$ cat src/rtl/lc3_mem_arbiter_pkg.sv
`default_nettype none
// ============================================================================
// Module  : lc3Pkg
// Brief   : Shared types for the LC-3 memory arbiter (FSM states, requesters).
// Revision: 1.0 - initial release
// ============================================================================
package lc3Pkg;

    typedef enum logic [1:0] {
        ARB_IDLE   = 2'd0,
        ARB_ACCESS = 2'd1,
        ARB_DONE   = 2'd2
    } arb_state_e;

    typedef enum logic [0:0] {
        REQ_CPU = 1'b0,
        REQ_IO  = 1'b1
    } req_src_e;

    localparam int unsigned C_WAIT_W = 8;

endpackage
`default_nettype wire

$ cat src/rtl/lc3_rr_pick.sv
`default_nettype none
// ============================================================================
// Module  : lc3_rr_pick
// Brief   : Two-way round-robin winner selection (combinational).
// Revision: 1.0 - initial release
// ============================================================================
module lc3_rr_pick
    import lc3Pkg::*;
(
    input  logic     i_cpu_req,
    input  logic     i_io_req,
    input  req_src_e i_last_grant,
    output logic     o_valid,
    output req_src_e o_winner
);

    always_comb begin
        o_valid  = i_cpu_req | i_io_req;
        o_winner = REQ_CPU;
        if (i_cpu_req && i_io_req) begin
            o_winner = (i_last_grant == REQ_IO) ? REQ_CPU : REQ_IO;
        end else if (i_io_req) begin
            o_winner = REQ_IO;
        end
    end

endmodule
`default_nettype wire

$ cat src/rtl/lc3_mem_arbiter.sv
`default_nettype none
// ============================================================================
// Module  : lc3_mem_arbiter
// Brief   : Round-robin CPU/IO memory arbiter with wait-state timeout.
// Revision: 1.0 - initial release
// ============================================================================
module lc3_mem_arbiter
    import lc3Pkg::*;
#(
    parameter int AW      = 16,
    parameter int DW      = 16,
    parameter int TIMEOUT = 16
) (
    input  logic          clk,
    input  logic          rst_n,
    input  logic          cpu_req,
    input  logic          cpu_we,
    input  logic [AW-1:0] cpu_addr,
    input  logic [DW-1:0] cpu_wdata,
    output logic          cpu_done,
    input  logic          io_req,
    input  logic          io_we,
    input  logic [AW-1:0] io_addr,
    input  logic [DW-1:0] io_wdata,
    output logic          io_done,
    output logic [DW-1:0] rdata,
    output logic          err,
    output logic          mem_en,
    output logic          mem_we,
    output logic [AW-1:0] mem_addr,
    output logic [DW-1:0] mem_wdata,
    input  logic [DW-1:0] mem_rdata,
    input  logic          mem_ready
);

    localparam logic [C_WAIT_W-1:0] C_WAIT_LAST = C_WAIT_W'(TIMEOUT - 1);

    arb_state_e          r_state_q,     w_state_d;
    req_src_e            r_last_q,      w_last_d;
    req_src_e            r_winner_q,    w_winner_d;
    logic [C_WAIT_W-1:0] r_wait_q,      w_wait_d;
    logic                r_cpu_done_q,  w_cpu_done_d;
    logic                r_io_done_q,   w_io_done_d;
    logic [DW-1:0]       r_rdata_q,     w_rdata_d;
    logic                r_err_q,       w_err_d;
    logic                r_mem_en_q,    w_mem_en_d;
    logic                r_mem_we_q,    w_mem_we_d;
    logic [AW-1:0]       r_mem_addr_q,  w_mem_addr_d;
    logic [DW-1:0]       r_mem_wdata_q, w_mem_wdata_d;

    logic     w_pick_valid;
    req_src_e w_pick;

    lc3_rr_pick u_rr_pick (
        .i_cpu_req    (cpu_req),
        .i_io_req     (io_req),
        .i_last_grant (r_last_q),
        .o_valid      (w_pick_valid),
        .o_winner     (w_pick)
    );

    always_comb begin
        w_state_d     = r_state_q;
        w_last_d      = r_last_q;
        w_winner_d    = r_winner_q;
        w_wait_d      = r_wait_q;
        w_cpu_done_d  = 1'b0;
        w_io_done_d   = 1'b0;
        w_rdata_d     = r_rdata_q;
        w_err_d       = r_err_q;
        w_mem_en_d    = r_mem_en_q;
        w_mem_we_d    = r_mem_we_q;
        w_mem_addr_d  = r_mem_addr_q;
        w_mem_wdata_d = r_mem_wdata_q;

        case (r_state_q)
            ARB_IDLE: begin
                if (w_pick_valid) begin
                    w_state_d  = ARB_ACCESS;
                    w_winner_d = w_pick;
                    w_wait_d   = '0;
                    w_mem_en_d = 1'b1;
                    if (w_pick == REQ_CPU) begin
                        w_mem_we_d    = cpu_we;
                        w_mem_addr_d  = cpu_addr;
                        w_mem_wdata_d = cpu_wdata;
                    end else begin
                        w_mem_we_d    = io_we;
                        w_mem_addr_d  = io_addr;
                        w_mem_wdata_d = io_wdata;
                    end
                end
            end
            ARB_ACCESS: begin
                // A late ready in the timeout cycle still counts as success.
                if (mem_ready || (r_wait_q == C_WAIT_LAST)) begin
                    w_state_d     = ARB_DONE;
                    w_err_d       = ~mem_ready;
                    w_rdata_d     = (mem_ready && !r_mem_we_q) ? mem_rdata : '0;
                    w_cpu_done_d  = (r_winner_q == REQ_CPU);
                    w_io_done_d   = (r_winner_q == REQ_IO);
                    w_mem_en_d    = 1'b0;
                    w_mem_we_d    = 1'b0;
                    w_mem_addr_d  = '0;
                    w_mem_wdata_d = '0;
                end else begin
                    w_wait_d = r_wait_q + 1'b1;
                end
            end
            ARB_DONE: begin
                w_state_d = ARB_IDLE;
                w_last_d  = r_winner_q;
            end
            default: begin
                w_state_d = ARB_IDLE;
            end
        endcase
    end

    always_ff @(posedge clk or negedge rst_n) begin
        if (!rst_n) begin
            r_state_q     <= ARB_IDLE;
            r_last_q      <= REQ_IO;
            r_winner_q    <= REQ_CPU;
            r_wait_q      <= '0;
            r_cpu_done_q  <= 1'b0;
            r_io_done_q   <= 1'b0;
            r_rdata_q     <= '0;
            r_err_q       <= 1'b0;
            r_mem_en_q    <= 1'b0;
            r_mem_we_q    <= 1'b0;
            r_mem_addr_q  <= '0;
            r_mem_wdata_q <= '0;
        end else begin
            r_state_q     <= w_state_d;
            r_last_q      <= w_last_d;
            r_winner_q    <= w_winner_d;
            r_wait_q      <= w_wait_d;
            r_cpu_done_q  <= w_cpu_done_d;
            r_io_done_q   <= w_io_done_d;
            r_rdata_q     <= w_rdata_d;
            r_err_q       <= w_err_d;
            r_mem_en_q    <= w_mem_en_d;
            r_mem_we_q    <= w_mem_we_d;
            r_mem_addr_q  <= w_mem_addr_d;
            r_mem_wdata_q <= w_mem_wdata_d;
        end
    end

    assign cpu_done  = r_cpu_done_q;
    assign io_done   = r_io_done_q;
    assign rdata     = r_rdata_q;
    assign err       = r_err_q;
    assign mem_en    = r_mem_en_q;
    assign mem_we    = r_mem_we_q;
    assign mem_addr  = r_mem_addr_q;
    assign mem_wdata = r_mem_wdata_q;

endmodule
`default_nettype wire

$ cat config.mk
export PLATFORM = ihp-sg13g2
export DESIGN_NAME = lc3_mem_arbiter
export DESIGN_NICKNAME = d
export VERILOG_FILES = /design/src/rtl/lc3_mem_arbiter_pkg.sv /design/src/rtl/lc3_rr_pick.sv /design/src/rtl/lc3_mem_arbiter.sv
export SDC_FILE = /design/constraint.sdc
export NUM_CORES = 1
export LEC_CHECK = 0
export BUFFER_PORTS_ARGS = -buffer_cell sg13g2_buf_2
export CORE_ASPECT_RATIO = 2
export CORE_MARGIN = 20
export CORE_UTILIZATION = 40
export CTS_BUF_LIST = sg13g2_buf_4 sg13g2_buf_8 sg13g2_buf_16
export CTS_CLUSTER_SIZE = 6
export DETAILED_ROUTE_END_ITERATION = 10
export PLACE_DENSITY = 0.71
export SETUP_SLACK_MARGIN = 0.2
export SKIP_LAST_GASP = 1
export SLEW_MARGIN = 5
export SYNTH_ARGS = -nofsm -noshare
export SYNTH_HDL_FRONTEND = slang
export SYNTH_SLANG_ARGS = --single-unit
$ cat constraint.sdc
create_clock -name clk -period 1.1 [get_ports clk]
set_clock_uncertainty 0.15 [all_clocks]
set_input_delay 0.055 -clock clk [delete_from_list [all_inputs] [get_ports clk]]
set_output_delay 0.055 -clock clk [all_outputs]
set_load 0.02 [all_outputs]
==> run_results.csv, run 1 <==
group,metric,value,unit
yosys,synth.cell_area,5710,µm²
drt,wl_per_cell,30.6,µm
yosys,yosysMostFrequentCell,"dfrbpq_1",
sta,period_needed,1.25,ns
yosys,yosysTopAreaCell,"dfrbpq_1",
place,port_buffers,139,
min_path,hp-class,"input port to flop",
yosys,synth_top_area_share,55.7,%
yosys,ys_top_cells_by_count,"dfrbpq_1 (65), a21o_1 (50), o21ai_1 (39), a21oi_1 (37), nand3_1 (37)",
outcome,violations,"negative hold slack, max-fanout violations, negative setup slack",
job,cap_violations,0,
yosys,synth-seq-area-share,55.7,%
yosys,yosys_warnings,1,
grt,grt_overflow,0,
grt,grt_first_pass_wirelength,28.5,mm
drt,drcViolationCount,0,
floorplan,die_area,26000,µm²
yosys,syn_inst,320,
sta,rsz0062_at_grt,"true",
floorplan,initial_core_util,41.8,%
drt,wirelength,19.5,mm
grt,grt_start_max_net_pins,17,
sta,slew_headroom,90.6,%
clocking,cts_buffers,17,
place,routabilityCongestion,0.596,
yosys,synth_area_leaders,"dfrbpq_1 (56%), a21o_1 (11%), o21ai_1 (6.2%)",
sta,fin_ws,-0.154,ns
outcome,status,"finished, violations left",
drt,drtPass1Iterations,4,
place,placed_cell_area,7590,µm²
yosys,synthFlopType,"dfrbpq_1",
drt,via_count,3834,
layout,insertedDiodeCount,0,
sta,hold_viol,2,
setup_path,r2r_cells,6,
clocking,cts_hold_buf,84,
floorplan,io_pins,140,
setup_path,required,1.12,ns
sta,finalCritPeriodShare,114,%
clocking,worstSkewPairLatency,0.29,ns
drt,drt_iter0_markers,234,
setup_path,crit_path_end_kind,"flop",
sta,max_freq,0.797,GHz
sta,setup_viol,61,
yosys,synth_area_per_cell,17.8,µm²
setup_path,critPathSlowestCell,"or4_1",
layout,area_growth,76.1,%
layout,drive_gt1_share,35.3,%
floorplan,die_w,124,µm
setup_path,crit_cells,6,
drt,vias_per_cell,6.02,
setup_path,crit_family,"simple AND/OR/NAND/NOR gates",
power,p_per_area,1130,nW/µm²
setup_path,max_stage_delay,0.21,ns
sta,worst_pin_slew,0.235,ns
setup_path,setup.worst_path.start_class,"flop",
floorplan,rows,43,
layout,final_nets,711,
grt,grt_use_total,10.2,%
setup_path,crit_type,"flop to flop",
clocking,cts_buffer_depth,2,
setup_path,crit_arrival,1.28,ns
setup_path,crit_buf_inv,2,
setup_path,crit_chain,"or4_1, o21ai_1, nand2_1, buf_8, buf_4, a21o_1",
yosys,ys_ff_latch,65,
floorplan,core_region_area,13700,µm²
floorplan,die_height,209,µm
clocking,ctsRootBufferMaster,"buf_8",
power,p_leak,341,nW
clocking,cts_sinks,65,
power,ir_worst_vdd,29.0,mV
clocking,cts_tree,"done",
grt,grt_pass1_vias,3720,
sta,holdWs,-0.0493,ns
floorplan,taps,0,
layout,final_area,10100,µm²
sta,report.final.slew_viol_count,0,
yosys,synth_nets,407,
clocking,path_clk_slew,0.03,ns
grt,grt_antenna_before_repair,0,
place,hpwl,12.8,mm
setup_path,crit_path_max_fanout,6,
clocking,htree_levels,4,
sta,drv_fanout,1,
drt,antenna_left,0,
yosys,synth_cell_types,26,
min_path,hold_depth,4,
==> registers in the layout (all words and copies together) (netlist names) <==
name,count
rdata,16
mem_addr,16
mem_we,1
cpu_done,1
err,1
r_winner_q,1
r_last_q,1
mem_wdata,16
io_done,1
mem_en,1
r_wait_q,8
r_state_q,2
==> logic make-up after synthesis <==
family	Yosys count	synth area share [%]
multiplexers	3	0.953
XOR/XNOR	2	0.508
flip-flops	65	55.7
buffers and inverters	33	4.96
AO/OA/AOI/OAI	127	23.4
AND/OR/NAND/NOR	90	14.4
==> timing repair <==
| item | CTS | global route |
|---|---|---|
| hold endpoints to repair | 64 | 1 |
| setup buffers | 3 | 4 |
| gates resized for setup | 15 | 22 |
| setup endpoints to repair | 65 | 79 |
| pin swaps | 7 | 10 |
==> stage by stage <==
| stage | total power, W | std cells | setup WS, ns | TNS, ns | util (%) |
|---|---|---|---|---|---|
| floorplan | 0.00635 | 320 | -0.0873 | -2.93 | - |
| global placement | 0.00775 | 514 | -0.0941 | -3.74 | 55.6 |
| detailed placement | 0.00786 | 514 | -0.123 | -4.58 | 55.6 |
| CTS | 0.0112 | 633 | -0.132 | -4.77 | 72.4 |
| global route | 0.0119 | 637 | -0.221 | -11.29 | 73.7 |
| finish | 0.0114 | 637 | -0.154 | -6.21 | 73.7 |
==> placed cells by master, fill, tap and decap left out <==
cell type | Yosys | final
buf_2 | 4 | 154
or4_1 | 1 | 1
dfrbpq_2 | 0 | 6
nor2b_2 | 1 | 2
a21oi_2 | 1 | 3
a21o_1 | 50 | 50
nor2b_1 | 2 | 1
nand3b_1 | 1 | 1
nor4_2 | 0 | 2
a21oi_1 | 37 | 35
dlygate4sd3_1 | 0 | 84
nand2_1 | 6 | 5
buf_1 | 19 | 41
buf_4 | 0 | 18
and4_1 | 1 | 1
xnor2_1 | 2 | 2
dfrbpq_1 | 65 | 59
nor2_2 | 0 | 4
inv_4 | 0 | 1
nand4_1 | 2 | 2
nor2_1 | 11 | 7
and2_1 | 17 | 17
buf_8 | 3 | 14
nand2b_1 | 6 | 5
nand2_2 | 0 | 1
nor3_2 | 1 | 2
o21ai_1 | 39 | 39
mux2_1 | 3 | 3
nand3_1 | 37 | 37
nand2b_2 | 0 | 1
or3_1 | 1 | 1
inv_1 | 7 | 21
buf_16 | 0 | 17
==> final cells by class <==
| class | instances | area (µm²) |
|---|---|---|
| Inverter | 7 | 43.5 |
| Timing Repair Buffer | 311 | 3680 |
| Fill cell | 537 | 3590 |
| Multi-Input combinational cell | 222 | 2310 |
| Clock buffer | 17 | 749 |
| Sequential cell | 65 | 3200 |
| Clock inverter | 15 | 81.6 |
==> worst paths after layout <==
| check | startpoint | slack (ns) | to |
|---|---|---|---|
| max | r_wait_q[4]$_DFFE_PN0P_ | -0.15 | rdata[12]$_DFFE_PN0P_ |
| max reg2reg | r_wait_q[4]$_DFFE_PN0P_ | -0.15 | rdata[12]$_DFFE_PN0P_ |
| min reg2reg | err$_DFFE_PN0P_ | 0.14 | err$_DFFE_PN0P_ |
| min in group asynchronous | rst_n | 0.21 | rdata[6]$_DFFE_PN0P_ |
| max in group asynchronous | rst_n | 0.26 | r_wait_q[5]$_DFFE_PN0P_ |
| min | cpu_req | -0.05 | r_winner_q$_DFFE_PN0P_ |
==> power breakdown <==
part	internal (W)	switching (W)
logic	0.00176	0.00179
clock network	0.00221	0.000876
registers	0.00443	0.000319
==> worst register-to-register path: cells and delay by family, from the launching register on <==
| family | cells | stage delay, ns |
|---|---|---|
| flip-flops | 1 | 0.18 |
| buffers and inverters | 2 | 0.20 |
| AO/OA/AOI/OAI | 2 | 0.29 |
| AND/OR/NAND/NOR | 2 | 0.32 |
==> routing by layer <==
layer	vias up	routed length, µm	track usage, %
Metal2	1792	11100	29.6
Metal1	1816	-	-
Metal3	224	6960	12.7
Metal5	-	8	0
Metal4	2	1410	0.652
No activity file was read; power rests on OpenSTA's default activity.
==> run 2, diff against run 1 <==
CTS_CLUSTER_DIAMETER = 30   (was unset)
PLACE_DENSITY = 0.7   (was 0.71)
SYNTH_HIERARCHICAL = 1   (was unset)
==> run_results.csv, run 2 <==
group,metric,value,unit
layout,mostFrequentLayoutCell,"buf_2",
setup_path,crit_path_max_fanout,4,
layout,fin_util,73.0,%
floorplan,io_pins,140,
sta,setup_viol,57,
outcome,status,"finished, violations left",
setup_path,crit_arrival,1.18,ns
layout,layout_common_cells,"buf_2 (153), dlygate4sd3_1 (86), nor2_1 (73)",
sta,hold_viol,0,
clocking,cts_buffers,17,
sta,holdWs,0.0105,ns
clocking,worstSkewPairLatency,0.29,ns
yosys,yosysTopAreaCell,"dfrbpq_1",
power,p_seq_share,41.0,%
drt,drcViolationCount,0,
setup_path,setup.worst_path.start_class,"flop",
floorplan,die_height,210,µm
yosys,synth.cell_area,5770,µm²
clocking,path_clk_slew,0.03,ns
clocking,cts_tree,"done",
yosys,synth_area_per_cell,17.9,µm²
power,p_leak,355,nW
floorplan,rows,44,
sta,report.final.slew_viol_count,0,
yosys,synth_area_leaders,"dfrbpq_1 (55%), mux2_1 (12%), nor2_1 (9.3%)",
floorplan,core_region_area,14100,µm²
grt,grt_overflow,0,
power,pwr-share-clk,25.6,%
place,port_buffers,139,
power,ir_worst_vdd,13.7,mV
power,switching_share,27.5,%
place,routabilityCongestion,0.575,
power,p_sw,0.00334,W
setup_path,crit_path_end_kind,"flop",
yosys,ys_top_cells_by_count,"nor2_1 (74), dfrbpq_1 (65), mux2_1 (37), nor3_1 (34), inv_1 (24)",
layout,insertedDiodeCount,0,
min_path,hp-class,"input port to flop",
yosys,yosysMostFrequentCell,"nor2_1",
power,p_per_area,1180,nW/µm²
job,cap_violations,0,
layout,area_growth,77.7,%
grt,grt_pass1_vias,3452,
grt,grt_start_max_net_pins,17,
yosys,synth_nets,410,
sta,drv_fanout,1,
drt,drt_iter0_markers,257,
setup_path,crit_type,"flop to flop",
drt,drtPass1Iterations,5,
sta,max_freq,0.866,GHz
yosys,synthFlopType,"dfrbpq_1",
power,internal-power,0.00881,W
sta,period_needed,1.15,ns
yosys,synth_cell_types,25,
clocking,cts_sinks,65,
layout,drive_gt1_share,37.6,%
drt,via_count,3456,
layout,final_nets,712,
sta,worst_pin_slew,0.255,ns
floorplan,taps,0,
clocking,cts_buffer_depth,2,
sta,finalCritPeriodShare,105,%
floorplan,die_w,125,µm
yosys,syn_inst,323,
place,hpwl,11.7,mm
grt,grt_first_pass_wirelength,26.5,mm
yosys,synth_top_area_share,55.2,%
yosys,yosys_warnings,4,
yosys,ys_ff_latch,65,
sta,fin_ws,-0.0549,ns
grt,grt_antenna_before_repair,0,
setup_path,required,1.13,ns
floorplan,initial_core_util,41.1,%
power,combPwrFrac,33.4,%
drt,antenna_left,0,
drt,vias_per_cell,5.42,
sta,slew_headroom,89.8,%
drt,wirelength,18.2,mm
drt,wl_per_cell,28.4,µm
outcome,violations,"max-fanout violations, negative setup slack",
clocking,htree_levels,4,
sta,rsz0062_at_grt,"true",
grt,grt_use_total,9.52,%
floorplan,die_area,26200,µm²
clocking,ctsRootBufferMaster,"buf_8",
yosys,synth-seq-area-share,55.2,%
## run 2: changes by cell type after synthesis, sizes merged, moves of 2 or more
cell	change
nand2	+14
nor2	+63
inv	+17
mux2	+34
nand2b	-2
buf	-7
nor3	+33
a21o	-49
a21oi	-32
and2	-14
o21ai	-20
nand3	-34
## run 2: kinds of logic (layout without fill, tap and decap cells)
group	after synthesis	in the layout	share of synthesized area [%]
compound gates	26	26	4.25
xor+xnor	3	3	0.755
buf+inv	43	358	7.17
flops	65	65	55.2
mux	37	37	11.6
simple gates	149	149	21.0
## run 2: cell type report
| class | instances | area [µm²] |
|---|---|---|
| sequential | 65 | 3200 |
| inverter | 24 | 131 |
| multi-input combinational | 215 | 2410 |
| timing repair buffer | 302 | 3680 |
| clock inverter | 15 | 81.6 |
| fill | 567 | 3800 |
| clock buffer | 17 | 749 |
## run 2: what timing repair did
action / 4_1_cts / 5_1_grt
pin swaps: 23 / 17
setup endpoints to repair: 64 / 65
resized for setup: 35 / 22
hold buffers: 86 / 0
setup buffers: 12 / 3
endpoints found under the hold margin: 60 / 0
## run 2: through the flow
stage / instance area (µm²) / worst slack [ns] / power, W / setup TNS (ns) / cells
floorplan: 5820 / -0.0388 / 0.00687 / -1.65 / 323
global placement: 7480 / -0.0380 / 0.00825 / -0.720 / 504
detailed placement: 7490 / -0.0447 / 0.00835 / -0.836 / 505
CTS: 10100 / -0.0374 / 0.0120 / -1.48 / 635
global route: 10300 / -0.126 / 0.0126 / -6.14 / 638
finish: 10300 / -0.0549 / 0.0121 / -1.18 / 638
## run 2: power groups by stage
stage | registers [W] | clock network (W) | logic (W)
after floorplan | 0.00543 | 0 | 0.00144
after global placement | 0.00495 | 0 | 0.00330
after detailed placement | 0.00498 | 0 | 0.00337
after CTS | 0.00496 | 0.00313 | 0.00385
after global routing | 0.00505 | 0.00325 | 0.00435
final | 0.00498 | 0.00311 | 0.00405
## run 2: worst max-delay path: stages, from the launching register on
cell and delay, ns:
dfrbpq_1 0.18, nand4_1 0.14, buf_1 0.10, buf_4 0.09
nor3_2 0.14, buf_1 0.11, xnor2_1 0.09, nor2_1 0.04
## run 2: layer usage
layer   track usage, %  share of wire [%]  wire, µm
Metal4           0.970                6.5      1180
Metal2            28.4                 60     10800
Metal3            11.0                 34      6150
Metal5               0                  0         0
## run 2: path summary, 6_finish.rpt
kind | depth (start not counted) | slack [ns] | from | end
hold / removal | 4 | 0.01 | mem_ready | r_state_q[1]$_DFFE_PN0P_
min in group asynchronous | 2 | 0.07 | rst_n | mem_addr[6]$_DFFE_PN0P_
hold reg to reg | 2 | 0.14 | err$_DFFE_PN0P_ | err$_DFFE_PN0P_
max in group asynchronous | 4 | 0.24 | rst_n | mem_wdata[15]$_DFFE_PN0P_
setup reg to reg | 7 | -0.05 | r_wait_q[3]$_DFFE_PN0P_ | r_wait_q[5]$_DFFE_PN0P_
setup / recovery | 7 | -0.05 | r_wait_q[3]$_DFFE_PN0P_ | r_wait_q[5]$_DFFE_PN0P_
==> run 3, diff against run 2 <==
ABC_AREA = 1   (was unset)
==> run_results.csv, run 3 <==
group,metric,value,unit
yosys,synth_cell_types,21,
power,p_per_area,1160,nW/µm²
sta,rsz0062_at_grt,"true",
min_path,hp-class,"input port to flop",
yosys,synth_area_per_cell,14.9,µm²
setup_path,crit_family,"simple AND/OR/NAND/NOR gates",
yosys,synth_compound_area_share,9.60,%
clocking,worstSkewPairLatency,0.30,ns
sta,max_freq,0.842,GHz
layout,final_area,10600,µm²
setup_path,crit_type,"flop to flop",
setup_path,r2r_cells,9,
grt,grt_overflow,0,
floorplan,die_area,27200,µm²
yosys,yosys_warnings,4,
setup_path,crit_buf_inv,3,
floorplan,initial_core_util,41.2,%
sta,report.final.slew_viol_count,0,
clocking,cts_tree,"done",
outcome,violations,"max-fanout violations, negative setup slack",
sta,setup_viol,48,
sta,finalCritPeriodShare,108,%
place,routabilityCongestion,0.566,
floorplan,rows,45,
sta,period_needed,1.19,ns
yosys,ys_top_cells_by_count,"nand2_1 (81), nand3_1 (73), dfrbpq_1 (65), o21ai_1 (39), nand2b_1 (32)",
layout,mostFrequentLayoutCell,"buf_2",
drt,drtPass1Iterations,4,
setup_path,worst_r2r_startpoint,"r_wait_q[4]$_DFFE_PN0P_",
setup_path,crit_path_end_kind,"flop",
drt,wl_per_cell,26.1,µm
sta,hold_viol,0,
drt,wirelength,19.2,mm
min_path,hp-start,"cpu_req",
setup_path,setup.worst_path.start_class,"flop",
power,ir_worst_vdd,11.6,mV
yosys,ys_ff_latch,65,
drt,antenna_left,0,
layout,area_growth,75.7,%
setup_path,crit_chain,"nor2_2, nand2_1, nand2b_2, nand2_2, nand2_2, buf_4, buf_8, buf_8, o21ai_1",
yosys,synth.cell_area,6050,µm²
clocking,ctsRootBufferMaster,"buf_8",
yosys,synthFlopType,"dfrbpq_1",
yosys,synth_area_leaders,"dfrbpq_1 (53%), nand3_1 (11%), nand2_1 (9.7%)",
floorplan,die_height,214,µm
layout,final_nets,807,
grt,grt_use_total,9.61,%
min_path,hold_end,"r_winner_q$_DFFE_PN0P_",
yosys,synth_nets,494,
setup_path,r2r-end,"rdata[5]$_DFFE_PN0P_",
min_path,hold_depth,6,
floorplan,die_w,127,µm
job,cap_violations,0,
layout,layout_common_cells,"buf_2 (153), dlygate4sd3_1 (84), nand3_1 (73)",
place,dp_slack,-0.0680,ns
yosys,yosys.area_share.xor_xnor,0,%
yosys,syn_inst,407,
clocking,cts_sinks,65,
sta,fin_ws,-0.0871,ns
clocking,cts_buffers,17,
layout,fin_util,72.3,%
drt,via_count,4001,
yosys,synth-seq-area-share,52.6,%
place,hpwl,12.6,mm
floorplan,core_region_area,14700,µm²
setup_path,required,1.11,ns
yosys,yosysMostFrequentCell,"nand2_1",
floorplan,io_pins,140,
power,p_leak,374,nW
layout,insertedDiodeCount,0,
yosys,muxShareOfSynthArea,0,%
yosys,yosysTopAreaCell,"dfrbpq_1",
setup_path,crit_arrival,1.19,ns
outcome,status,"finished, violations left",
grt,grt_antenna_before_repair,0,
sta,slew_headroom,90.6,%
layout,fillers,621,
drt,vias_per_cell,5.46,
yosys,synth_top_area_share,52.6,%
setup_path,r2r_setup_slack,-0.09,ns
sta,drv_fanout,1,
clocking,path_clk_slew,0.03,ns
place,port_buffers,139,
grt,grt_first_pass_wirelength,28.0,mm
drt,drt_iter0_markers,209,
sta,worst_pin_slew,0.235,ns
setup_path,max_stage_delay,0.18,ns
grt,grt_pass1_vias,3930,
clocking,htree_levels,4,
yosys,synth_comb_area_leader,"simple AND/OR/NAND/NOR gates",
place,placed_cell_area,7910,µm²
clocking,cts_buffer_depth,2,
setup_path,critPathSlowestCell,"dfrbpq_2",
drt,drcViolationCount,0,
layout,drive_gt1_share,34.2,%
setup_path,crit_path_max_fanout,7,
yosys,synth-simple-area-share,30.7,%
grt,grt_start_max_net_pins,17,
floorplan,taps,0,
-- run 3: cell families after synthesis --
| group | count (synthesis) |
|---|---|
| flip-flops | 65 |
| AO/OA/AOI/OAI | 63 |
| AND/OR/NAND/NOR | 219 |
| buffers and inverters | 60 |
-- run 3: routing by layer --
layer,wire (µm),up-vias,track usage [%]
Metal5,0,-,0
Metal4,1200,0,1.01
Metal3,7080,147,12.3
Metal2,10900,1826,27.1
Metal1,-,2028,-
-- run 3: stage by stage --
stage | std cells | power (W) | TNS [ns] | hold WS (ns)
floorplan | 407 | 0.00684 | -0.195 | 0.00201
global placement | 598 | 0.00842 | -0.0363 | 0.0913
detailed placement | 598 | 0.00850 | -1.41 | 0.0941
CTS | 723 | 0.0121 | -0.939 | 0.0119
global route | 733 | 0.0129 | -6.22 | 0.0605
finish | 733 | 0.0124 | -2.30 | 0.0464
-- run 3: area by class of cell --
class / count / area, µm² / share of cell area [%]
clock buffers: 17 / 749 / 7.05
clock inverters: 15 / 81.6 / 0.768
inverters: 32 / 187 / 1.76
multi-input cells: 282 / 2520 / 23.7
flip-flops and latches: 65 / 3200 / 30.1
repair buffers: 322 / 3900 / 36.7
-- run 3: worst register-to-register path, delay by kind of cell, from the launching register on --
| family | cells | stage delay (ns) |
|---|---|---|
| compound gates | 1 | 0.10 |
| buf+inv | 3 | 0.27 |
| flops | 1 | 0.18 |
| simple gates | 5 | 0.35 |
-- run 3: power breakdown --
part | total (W) | switching, W | internal, W
sequential | 0.00493 | 0.000342 | 0.00459
combinational | 0.00434 | 0.00232 | 0.00202
clock | 0.00311 | 0.000896 | 0.00221
total | 0.0124 | 0.00356 | 0.00882
-- run 3: timing repair --
action,4_1_cts,5_1_grt
endpoints found under the hold margin,52,0
setup buffers,9,10
resized for setup,34,23
setup endpoints to repair,64,64
hold buffers,84,0
pin swaps,9,4
-- run 3: how the worst max path moves through the flow --
stage / slack [ns] / from / cells after the start / end
2_1_floorplan: -0.02 / r_wait_q[1]$_DFFE_PN0P_ / 10 / mem_we$_DFFE_PN0P_
3_3_place_gp: -0.01 / r_state_q[1]$_DFFE_PN0P_ / 7 / mem_addr[13]$_DFFE_PN0P_
3_5_place_dp: -0.07 / r_wait_q[4]$_DFFE_PN0P_ / 8 / rdata[5]$_DFFE_PN0P_
4_1_cts: -0.05 / r_wait_q[4]$_DFFE_PN0P_ / 8 / rdata[8]$_DFFE_PN0P_
5_1_grt: -0.16 / r_wait_q[4]$_DFFE_PN0P_ / 10 / mem_addr[3]$_DFFE_PN0P_
6_report: -0.09 / r_wait_q[4]$_DFFE_PN0P_ / 9 / rdata[5]$_DFFE_PN0P_
